`src/rtl/jtframe_sdram_share.sv`:
```
// jtframe_sdram_share: arbitrates one SDRAM bank port between the game
// (requester 0, default priority) and an auxiliary master (requester 1).
// An 8-bit starvation counter forces an aux grant after STARVE game grants
// made while aux was waiting.
// Optional feature macro: JTFRAME_SHARE_TIMEOUT_EN adds a 10-bit watchdog
// that abandons a transfer after 1023 busy cycles without ba_rdy and sets a
// sticky timeout flag. Without it the block waits for ba_rdy forever and
// timeout is tied low.
module jtframe_sdram_share #(
  parameter int AW     = 22,
  parameter int STARVE = 8
) (
  input  logic          clk,
  input  logic          rst,
  // game requester
  input  logic [AW-1:0] rq0_addr,
  input  logic          rq0_rd,
  input  logic          rq0_wr,
  input  logic [15:0]   rq0_din,
  input  logic [1:0]    rq0_din_m,
  output logic          rq0_ack,
  output logic          rq0_dst,
  output logic          rq0_rdy,
  // auxiliary requester
  input  logic [AW-1:0] rq1_addr,
  input  logic          rq1_rd,
  input  logic          rq1_wr,
  input  logic [15:0]   rq1_din,
  input  logic [1:0]    rq1_din_m,
  output logic          rq1_ack,
  output logic          rq1_dst,
  output logic          rq1_rdy,
  // SDRAM controller bank port
  output logic [AW-1:0] ba_addr,
  output logic          ba_rd,
  output logic          ba_wr,
  output logic [15:0]   ba_din,
  output logic [1:0]    ba_din_m,
  input  logic          ba_ack,
  input  logic          ba_dst,
  input  logic          ba_rdy,
  // status
  output logic          owner,
  output logic          busy,
  output logic          timeout
);

  typedef enum logic [1:0] {
    IDLE  = 2'd0,
    BUSY0 = 2'd1,
    BUSY1 = 2'd2
  } state_t;

  localparam logic [7:0] STARVE_LIM = 8'(STARVE);

  state_t     state_q, state_d;
  logic       owner_q, owner_d;
  logic [7:0] cnt_q, cnt_d;

  logic req0;
  logic req1;
  logic starved;
  logic tmo_fire;   // watchdog abandons the current transfer this cycle

  assign req0    = rq0_rd | rq0_wr;
  assign req1    = rq1_rd | rq1_wr;
  assign starved = (cnt_q >= STARVE_LIM);

`ifdef JTFRAME_SHARE_TIMEOUT_EN
  logic [9:0] timer_q, timer_d;
  logic       timeout_q, timeout_d;

  // Watchdog: held at zero while idle (so it is zero on entry to BUSYx),
  // counts busy cycles, fires when it has reached 1023 without ba_rdy.
  always_comb begin
    timer_d   = timer_q;
    timeout_d = timeout_q;
    tmo_fire  = 1'b0;
    if (state_q == IDLE) begin
      timer_d = 10'd0;
    end else begin
      timer_d = timer_q + 10'd1;
      if ((timer_q == 10'd1023) && !ba_rdy) begin
        tmo_fire  = 1'b1;
        timeout_d = 1'b1;
      end
    end
  end

  // Watchdog registers; the timeout flag is sticky until rst.
  always_ff @(posedge clk or posedge rst) begin
    if (rst) begin
      timer_q   <= 10'd0;
      timeout_q <= 1'b0;
    end else begin
      timer_q   <= timer_d;
      timeout_q <= timeout_d;
    end
  end

  assign timeout = timeout_q;
`else
  assign tmo_fire = 1'b0;
  assign timeout  = 1'b0;
`endif

  // Grant decision and transfer completion; starvation counter bookkeeping.
  always_comb begin
    state_d = state_q;
    owner_d = owner_q;
    cnt_d   = cnt_q;
    case (state_q)
      IDLE: begin
        if (req1 && starved) begin
          state_d = BUSY1;
          owner_d = 1'b1;
          cnt_d   = 8'd0;
        end else if (req0) begin
          state_d = BUSY0;
          owner_d = 1'b0;
          // only count game grants that made aux wait
          if (req1 && (cnt_q != 8'hff)) begin
            cnt_d = cnt_q + 8'd1;
          end
        end else if (req1) begin
          state_d = BUSY1;
          owner_d = 1'b1;
          cnt_d   = 8'd0;
        end
      end
      BUSY0, BUSY1: begin
        // always pass through IDLE so there is a gap between transfers
        if (ba_rdy || tmo_fire) begin
          state_d = IDLE;
        end
      end
      default: state_d = IDLE;
    endcase
  end

  // Arbiter state registers.
  always_ff @(posedge clk or posedge rst) begin
    if (rst) begin
      state_q <= IDLE;
      owner_q <= 1'b0;
      cnt_q   <= 8'd0;
    end else begin
      state_q <= state_d;
      owner_q <= owner_d;
      cnt_q   <= cnt_d;
    end
  end

  assign busy  = (state_q != IDLE);
  assign owner = owner_q;

  // Request bundle mux: owner equals the grantee while busy; in IDLE the
  // data path just keeps following the last grantee.
  assign ba_addr  = owner_q ? rq1_addr  : rq0_addr;
  assign ba_din   = owner_q ? rq1_din   : rq0_din;
  assign ba_din_m = owner_q ? rq1_din_m : rq0_din_m;
  assign ba_rd    = busy && !tmo_fire && (owner_q ? rq1_rd : rq0_rd);
  assign ba_wr    = busy && !tmo_fire && (owner_q ? rq1_wr : rq0_wr);

  // Handshake return path: unregistered, only the grantee sees the strobes.
  logic [1:0] grant;
  logic [1:0] ack_v;
  logic [1:0] dst_v;
  logic [1:0] rdy_v;

  assign grant = {state_q == BUSY1, state_q == BUSY0};

  genvar gi;
  generate
    for (gi = 0; gi < 2; gi++) begin : g_route
      assign ack_v[gi] = grant[gi] & ba_ack;
      assign dst_v[gi] = grant[gi] & ba_dst;
      assign rdy_v[gi] = grant[gi] & ba_rdy;
    end
  endgenerate

  assign rq0_ack = ack_v[0];
  assign rq0_dst = dst_v[0];
  assign rq0_rdy = rdy_v[0];
  assign rq1_ack = ack_v[1];
  assign rq1_dst = dst_v[1];
  assign rq1_rdy = rdy_v[1];

endmodule

```
`config.mk`:
```
export PLATFORM = asap7
export DESIGN_NAME = jtframe_sdram_share
export DESIGN_NICKNAME = d
export VERILOG_FILES = /design/src/rtl/jtframe_sdram_share.sv
export SDC_FILE = /design/constraint.sdc
export NUM_CORES = 1
export LEC_CHECK = 0
export BUFFER_PORTS_ARGS = -buffer_cell BUFx2_ASAP7_75t_R
export CORE_UTILIZATION = 41
export CORNER = WC
export DETAILED_ROUTE_END_ITERATION = 16
export PLACE_DENSITY = 0.87
export SKIP_LAST_GASP = 1
export SLEW_MARGIN = 20
export SYNTH_ARGS = -nofsm -noshare
export SYNTH_HDL_FRONTEND = slang
export SYNTH_SLANG_ARGS = --single-unit
export TNS_END_PERCENT = 10
```
`constraint.sdc`:
```
# times in ps, capacitances in fF
create_clock -name clk -period 870 [get_ports clk]
set_input_delay 174 -clock clk [delete_from_list [all_inputs] [get_ports clk]]
set_output_delay 174 -clock clk [all_outputs]
set_load 1 [all_outputs]
```
==> results of run 1 <==
[report_power, final]
part           switching, mW  internal [mW]
clock network        0.00390        0.00362
registers            0.00581         0.0143
logic                 0.0328         0.0441
total                 0.0425         0.0620
[state kept, by name, indices dropped and copies added, names as in the netlist]
signal	cells
state_q	2
owner	1
cnt_q	8
[cell usage in the layout (no fill, tap or decap)]
master and n:
OA21x2 4, NAND2x1 3, INVx2 1, OR4x1 2
OR3x1 2, OR2x2 2, BUFx2 143, AND5x1 2
XNOR2x2 1, NAND2x2 2, INVx1 12, AND4x2 1
TIELOx1 1, NOR3x1 1, AO21x1 44, NOR2x1 3
DFFASRHQNx1 11, AO31x2 1, AOI21x1 1, AO32x1 1
TIEHIx1 11, AND3x1 11, OA211x2 2, AND2x2 45
AO211x2 1
[kinds of logic (layout without fill, tap and decap cells)]
logic type,count (synthesis),after routing,synth area share (%)
buffers and inverters,25,156,8.840
AO/OA/AOI/OAI,54,54,28.87
other,2,12,0.4866
AND/OR/NAND/NOR,74,74,37.71
XOR/XNOR,1,1,0.8921
flip-flops,11,11,23.20
[area by class of cell]
class | count | area, um^2 | share of cell area [%]
Inverter | 13 | 0.5832 | 1.995
Sequential cell | 11 | 4.170 | 14.26
Tie cell | 12 | 0.5249 | 1.796
Timing Repair Buffer | 139 | 10.13 | 34.66
Clock buffer | 4 | 0.2916 | 0.9975
Tap cell | 48 | 1.400 | 4.788
Multi-Input combinational cell | 129 | 12.13 | 41.50
[final timing paths]
| check | start | end |
|---|---|---|
| worst max-delay path | owner | ba_rd |
| worst min-delay path | cnt_q[7] | cnt_q[7] |
| worst max register to register | state_q[1] | cnt_q[0] |
| worst min register to register | cnt_q[7] | cnt_q[7] |
| max in group asynchronous | rst | cnt_q[0] |
| min in group asynchronous | rst | cnt_q[7] |
[metal layers]
layer  vias to the layer above  global-route usage, %  part of all wire, %
M5                           0                  5.986                   11
M3                         230                  18.10                   40
M2                         976                  21.28                   31
M7                           -                      0                    0
M6                           0                      0                    0
M1                         829                      -                    -
M4                          78                  4.464                   18
[per-stage QoR]
step	area, um^2	utilization [%]	power [mW]	worst slack (ps)
floorplan	18.41	-	0.07524	436.2
global route	29.23	68.48	0.1096	262.4
CTS	29.23	68.48	0.1054	278.7
detailed placement	28.94	67.79	0.09799	350.5
global placement	28.94	67.79	0.09698	353.3
finish	29.23	68.48	0.1049	282.1
[critical path: stages (launching register included)]
cell,delay [ps]
DFFASRHQNx1,102
BUFx2,97
AND2x2,62
AO21x1,33
AND2x2,30
BUFx2,30
==> reports/results.ini, run 1 <==
[route]
drt-vias-per-instance = 5.935
drc_errors = 0
detailroute.wirelength.m3_um = 247
wl_m4_um = 110
final_antenna_net_count = 0
detail_route.wl_per_cell_um = 1.733
m2_routed_length_um = 189
drt-initial-drc-count = 18
num_vias = 2113
drt_first_pass_iters = 3
detail_route.wirelength_um = 617

[logic_synthesis]
synth-seq-cells = 11
post_synth_inst_count = 167
synthMostInstantiatedCell = AND2x2
ys_seq_area_share_pct = 23.20
asyncSetResetFlopFracSynth_pct = 100.0
yosys.area.top_type = DFFASRHQNx1
synth.area.top_cells = DFFASRHQNx1 (23%), AND2x2 (22%), AO21x1 (21%), AND3x1 (5.4%), BUFx2 (4.1%)
ys.warnings.count = 1
synthFlopType = DFFASRHQNx1
average_size_of_a_mapped_cell_um2 = 0.1076
syn-cell-area_um2 = 17.98
netlist.area_leader.share_pct = 23.20
ys_top_cells_by_count = AND2x2 (45), AO21x1 (44), INVx1 (13), AND3x1 (11), DFFASRHQNx1 (11)
synth.distinct_cells = 25

[floorplanning]
die_x_um = 8.621
floorplan.initialDensity_pct = 42.11
dieHeight_um = 8.621
die_area_um2 = 74.32
boundaryPins = 140
fp-row-count = 24
coreArea_um2 = 42.69

[layout]
antennaDiodeCount = 0
instances_no_fill = 356
synthToLayoutAreaGrowth_pct = 62.61
nets = 398
layout-drive-gt1-share_pct = 65.91
layout.filler_cells = 267

[power]
leakagePower_nw = 320.1
power.density_nw_per_um2 = 3587
power.ir.vdd_worst_mv = 0.9302

[sta]
slew-limit-headroom_pct = 34.57
setup_total_negative_slack_ps = 0
final-hold-violation-count = 0
final.setup_skew_ps = 3.823
layout_min_cycle_time_ps = 587.9
hold-worst-slack_ps = 109.1
maximum_clock_rate_mhz = 1701
final-max-slew-violation-count = 0
grt_setup_unrepaired = false
tightestPinTransition_ps = 209.4
period_share_pct = 67.57
setup-violations-final = 0

[global_routing]
grt_pass1_wl_um = 970
first_global_vias = 1991
grt_start_max_net_pins = 44
gr-usage-all-layers_pct = 10.10
grt.overflow.total = 0

[clocking]
clkSlewWorstSetupHoldPaths_ps = 32
clockBufferDepth = 2
clock_tree.root_cell = BUFx2
clock_latency_ps = 59
cts.sinks = 11
cts_made_buffers = 3
ctsHoldBuffers = 0
cts_tree = built
cts.htree.levels = 1
post-cts-setup-buffers = 0
post_cts.resized_instances = 0

[place]
hpwlAfterDp_um = 526.4
port_buffers = 138
final_estimated_routing_congestion_in_global_placement = 0.5715
post-place-cells = 352

[setup_path]
crit_path_max_fo = 43
critPathLaunchType = flop
r2r.worst_path.cells = 3
crit_type = reg2out
cp_data_required_time_ps = 696
setup.reg_to_reg.worst_slack_ps = 501
worst_ep_arrival_time_ps = 414
timing.critical_path.to_type = primary output

[worst_hold_path]
type_of_the_most_critical_hold_path = reg2reg
whs_path_depth = 2

[status]
run_status = completed

[job]
maxCapViolCount = 0

Power figures use the tool's default switching activity.
==> run 2, diff against run 1 <==
--- a/config.mk
+++ b/config.mk
@@ -6,10 +6,10 @@
 export NUM_CORES = 1
 export LEC_CHECK = 0
 export BUFFER_PORTS_ARGS = -buffer_cell BUFx2_ASAP7_75t_R
-export CORE_UTILIZATION = 41
+export CORE_UTILIZATION = 35
 export CORNER = WC
 export DETAILED_ROUTE_END_ITERATION = 16
-export PLACE_DENSITY = 0.87
+export PLACE_DENSITY = 0.79
 export SKIP_LAST_GASP = 1
 export SLEW_MARGIN = 20
 export SYNTH_ARGS = -nofsm -noshare
==> constraint.sdc (replaced) <==
# times in ps, capacitances in fF
create_clock -name clk -period 490 [get_ports clk]
set_input_delay 98 -clock clk [delete_from_list [all_inputs] [get_ports clk]]
set_output_delay 98 -clock clk [all_outputs]
set_load 1 [all_outputs]
==> reports/results.ini, run 2 (synthesis gave the netlist of run 1 again) <==
[clocking]
ctsHoldBuffers = 0
clock_latency_ps = 59
cts.sinks = 11
post-cts-setup-buffers = 0
clockBufferDepth = 2
clkSlewWorstSetupHoldPaths_ps = 33
cts_made_buffers = 3
clock_tree.root_cell = BUFx2
post_cts.resized_instances = 0
cts.htree.levels = 1
cts_tree = built

[global_routing]
gr-usage-all-layers_pct = 8.904
first_global_vias = 1947
grt.overflow.total = 0
grt_start_max_net_pins = 23
grt_pass1_wl_um = 966

[setup_path]
path_cells = BUFx2 -> AND2x2 -> AO21x1 -> BUFx2
max_stage_delay_on_crit_path_ps = 121
r2r_start = state_q[1]
worst_path_slowest_cell = DFFASRHQNx1
timing.critical_path.to_type = primary output
crit_top_cell = BUFx2
cp_data_required_time_ps = 392
worst_ep_arrival_time_ps = 371
crit_type = reg2out
crit_path_max_fo = 21
critPathLaunchType = flop
setup.worst_path.start = owner

[power]
power_total_uw = 186.5
power.ir.vdd_worst_mv = 1.327
power.density_nw_per_um2 = 6307
leakagePower_nw = 324.3

[layout]
multi_input_area_um2 = 12.13
registers.top_by_ff_count = cnt_q
antennaDiodeCount = 0
layout-drive-gt1-share_pct = 66.24
layout.filler_cells = 311
layout_commonest_cell = BUFx2
synthToLayoutAreaGrowth_pct = 64.48
seqCellArea_um2 = 4.170
largest_register_ff_count = 8
final_core_util_pct = 59.09
nets = 401
layout_common_cells = BUFx2 (146), AND2x2 (45), AO21x1 (44)

[sta]
setup-violations-final = 0
final-hold-violation-count = 0
tightestPinTransition_ps = 144.2
hold-worst-slack_ps = 67.55
slew-limit-headroom_pct = 54.94
final-max-slew-violation-count = 0
layout_min_cycle_time_ps = 469.1
grt_setup_unrepaired = false
period_share_pct = 95.74
final.setup_skew_ps = 4.860
setup_total_negative_slack_ps = 0
fin_ws_ps = 20.89
maximum_clock_rate_mhz = 2132

[place]
port_buffers = 138
post-place-ws_ps = 92.56
final_estimated_routing_congestion_in_global_placement = 0.5565
hpwlAfterDp_um = 531.5

[floorplanning]
die_x_um = 9.166
coreArea_um2 = 50.04
boundaryPins = 140
fp-row-count = 26
floorplan.initialDensity_pct = 35.93
die_area_um2 = 84.02
dieHeight_um = 9.166

[status]
run_status = completed

[route]
drt-vias-per-instance = 5.669
detail_route.wl_per_cell_um = 1.691
drt-initial-drc-count = 31
drt_first_pass_iters = 2
drc_errors = 0
detail_route.wirelength_um = 614
final_antenna_net_count = 0
num_vias = 2058

[job]
maxCapViolCount = 0

[worst_hold_path]
type_of_the_most_critical_hold_path = in2async

==> run 2: cell types whose count changed in the layout (fill, tap and decap cells not counted), sizes merged <==
cell,change
BUF,+3
==> run 2: worst max-delay path: cells and delay by family, from the launching register on <==
kind / cells / cell delay (ps)
DFF: 1 / 120
buffers and inverters: 2 / 106
and+or+nand+nor: 1 / 49
AOI/OAI and AO/OA: 1 / 33
==> run 2: power by group <==
part           leakage [nW]  switching, mW  internal (mW)  total [mW]
Sequential             22.6         0.0105         0.0253      0.0359
Combinational           298         0.0579         0.0792       0.137
Clock                  3.77        0.00677        0.00642      0.0132
==> run 2: stage by stage <==
step           instance area (um^2)  std cells
2_1_floorplan                 18.41        177
3_3_place_gp                  29.28        359
3_5_place_dp                  29.28        359
4_1_cts                       29.57        363
5_1_grt                       29.57        363
6_report                      29.57        363
==> run 2: path summary, 6_finish.rpt <==
path                               to  slack [ps]  cells after the start
max in group asynchronous    cnt_q[4]         386                      2
min reg2reg                  cnt_q[7]         112                      2
min in group clk           state_q[1]          75                      3
min                          cnt_q[3]          68                      2
max                        ba_din[13]          21                      4
max reg2reg                  cnt_q[0]         125                      3
==> run 2: routing by layer <==
| layer | track usage, % | vias up | wire [um] |
|---|---|---|---|
| M7 | 0 | - | 0 |
| M6 | 0 | 0 | 0 |
| M5 | 5.506 | 0 | 67 |
| M4 | 4.358 | 78 | 98 |
| M3 | 15.75 | 203 | 249 |
| M2 | 18.35 | 942 | 199 |
| M1 | - | 835 | - |
==> run 2: area by class of cell <==
| type | count | share of cell area, % |
|---|---|---|
| Inverter | 13 | 1.972 |
| Clock buffer | 4 | 0.9862 |
| Multi-Input combinational cell | 129 | 41.03 |
| Tie cell | 12 | 1.775 |
| Tap cell | 52 | 5.128 |
| Sequential cell | 11 | 14.10 |
| Timing Repair Buffer | 142 | 35.01 |
==> run 3, diff against run 2 <==
--- a/config.mk
+++ b/config.mk
@@ -6,6 +6,7 @@
 export NUM_CORES = 1
 export LEC_CHECK = 0
 export BUFFER_PORTS_ARGS = -buffer_cell BUFx2_ASAP7_75t_R
+export CAP_MARGIN = 40
 export CORE_UTILIZATION = 35
 export CORNER = WC
 export DETAILED_ROUTE_END_ITERATION = 16
==> constraint.sdc (replaced) <==
# times in ps, capacitances in fF
create_clock -name clk -period 490 [get_ports clk]
set_input_delay 147 -clock clk [delete_from_list [all_inputs] [get_ports clk]]
set_output_delay 147 -clock clk [all_outputs]
set_load 1 [all_outputs]
==> reports/results.ini, run 3 (synthesis gave the netlist of run 1 again) <==
[status]
run_status = complete, but fails checks
violated_checks = negative setup slack

[clocking]
cts_made_buffers = 3
clock_latency_ps = 60
cts.htree.levels = 1
clock_tree.root_cell = BUFx2
ctsHoldBuffers = 0
clkSlewWorstSetupHoldPaths_ps = 33
clockBufferDepth = 2
cts.sinks = 11
cts_tree = built

[global_routing]
gr-max-usage-layer = M2
grtUsagem4_pct = 4.023
first_global_vias = 1951
grt_start_max_net_pins = 32
grtUsagem3_pct = 15.97
gr-usage-all-layers_pct = 9.053
grt.overflow.total = 0
grt_util_m2_pct = 18.97
grt_pass1_wl_um = 976

[route]
drc_errors = 0
detail_route.wl_per_cell_um = 1.707
final_antenna_net_count = 0
m2_routed_length_um = 201
drt-initial-drc-count = 50
detail_route.wirelength_um = 623
detailroute.wirelength.m3_um = 253
wl_m4_um = 99
drt-vias-per-instance = 5.989
num_vias = 2186
drt_first_pass_iters = 3

[layout]
synthToLayoutAreaGrowth_pct = 66.59
instances_no_fill = 365
layout_common_cells = BUFx2 (144), AND2x2 (45), AO21x1 (44)
layout.filler_cells = 303
layout_commonest_cell = BUFx2
largest_register_ff_count = 8
nets = 403
layout-drive-gt1-share_pct = 66.45
antennaDiodeCount = 0
registers.top_by_ff_count = cnt_q

[floorplanning]
coreArea_um2 = 50.04
die_area_um2 = 84.02
floorplan.initialDensity_pct = 35.93
boundaryPins = 140
fp-row-count = 26
dieHeight_um = 9.166
die_x_um = 9.166

[place]
post-place-ws_ps = 30.94
post-place-cells = 359
port_buffers = 138
final_estimated_routing_congestion_in_global_placement = 0.5427
hpwlAfterDp_um = 532.4

[sta]
layout_min_cycle_time_ps = 490.4
final-max-slew-violation-count = 0
grt_setup_unrepaired = true
tightestPinTransition_ps = 144.9
slew-limit-headroom_pct = 54.70
setup-violations-final = 1
final.setup_skew_ps = 4.237
period_share_pct = 100.1
fin_ws_ps = -0.3600
final-hold-violation-count = 0
maximum_clock_rate_mhz = 2039

[power]
power.density_nw_per_um2 = 6392
power.ir.vdd_worst_mv = 1.551
leakagePower_nw = 336.3

[setup_path]
worstReg2RegEnd = cnt_q[0]
timing.critical_path.to_type = primary output
critPathLaunchType = flop
worst_ep_arrival_time_ps = 343
setup.reg_to_reg.worst_slack_ps = 121
r2r.worst_path.cells = 3
cp_data_required_time_ps = 343
setup.worst_path.start = owner
endpoint = ba_din[8]
crit_type = reg2out
crit_path_max_fo = 31
r2r_start = state_q[1]

[worst_hold_path]
type_of_the_most_critical_hold_path = reg2reg
hold_path_start = cnt_q[7]

[job]
maxCapViolCount = 0

==> run 3: cell count changes in the layout (fill, tap and decap cells not counted) <==
cell    before  now
BUFx6f       0    3
BUFx2      146  144
BUFx3        0    1
==> run 3: per-layer routing <==
layer  vias to the layer above  share of wire (%)
M2                        1055                 32
M5                           0                 11
M4                          83                 16
M6                           0                  0
M7                           -                  0
M1                         839                  -
M3                         209                 41
==> run 3: where the power goes <==
part | switching [mW] | internal [mW]
Combinational | 0.0590 | 0.0827
Sequential | 0.0107 | 0.0253
Clock | 0.00702 | 0.00642
Total | 0.0767 | 0.114
==> run 3: worst min path at each step <==
stage                           to  cells past startpoint  slack [ps]
after global placement    cnt_q[7]                      2         110
after CTS                 cnt_q[7]                      2         111
after detailed placement  cnt_q[7]                      2         111
after floorplan           cnt_q[7]                      2         105
after global routing      cnt_q[7]                      2         114
final                     cnt_q[7]                      2         110
==> run 3: stage by stage <==
stage               hold slack [ps]  instance area (um^2)  TNS [ps]  power [mW]  utilization, %
detailed placement            111.0                 29.35         0      0.1759           58.65
floorplan                     104.8                 18.41         0      0.1334               -
finish                        109.8                 29.95   -0.3600      0.1914           59.85
global placement              109.6                 29.35         0      0.1748           58.65
CTS                           111.3                 29.93    -29.02      0.1922           59.82
global route                  113.6                 29.95    -392.4      0.2007           59.85
==> run 3: repair_timing <==
action | 4_1_cts | 5_1_grt
cloned | 0 | 0
resized for setup | 4 | 1
endpoints found under the setup margin | 31 | 42
setup buffers | 2 | 0
==> run 3: final cells by class <==
type                    count  area, um^2  share of cell area (%)
clock buffers               4      0.2916                  0.9737
inverters                  13      0.5832                   1.947
flip-flops and latches     11       4.170                   13.92
multi-input cells         129       12.13                   40.51
tie cells                  12      0.5249                   1.753
repair buffers            144       10.73                   35.83
well taps                  52       1.516                   5.063
==> run 3: critical path, stage by stage (launching register included) <==
cell	delay [ps]
DFFASRHQNx1	120
BUFx6f	56
AND2x2	40
AO21x1	33
BUFx2	31
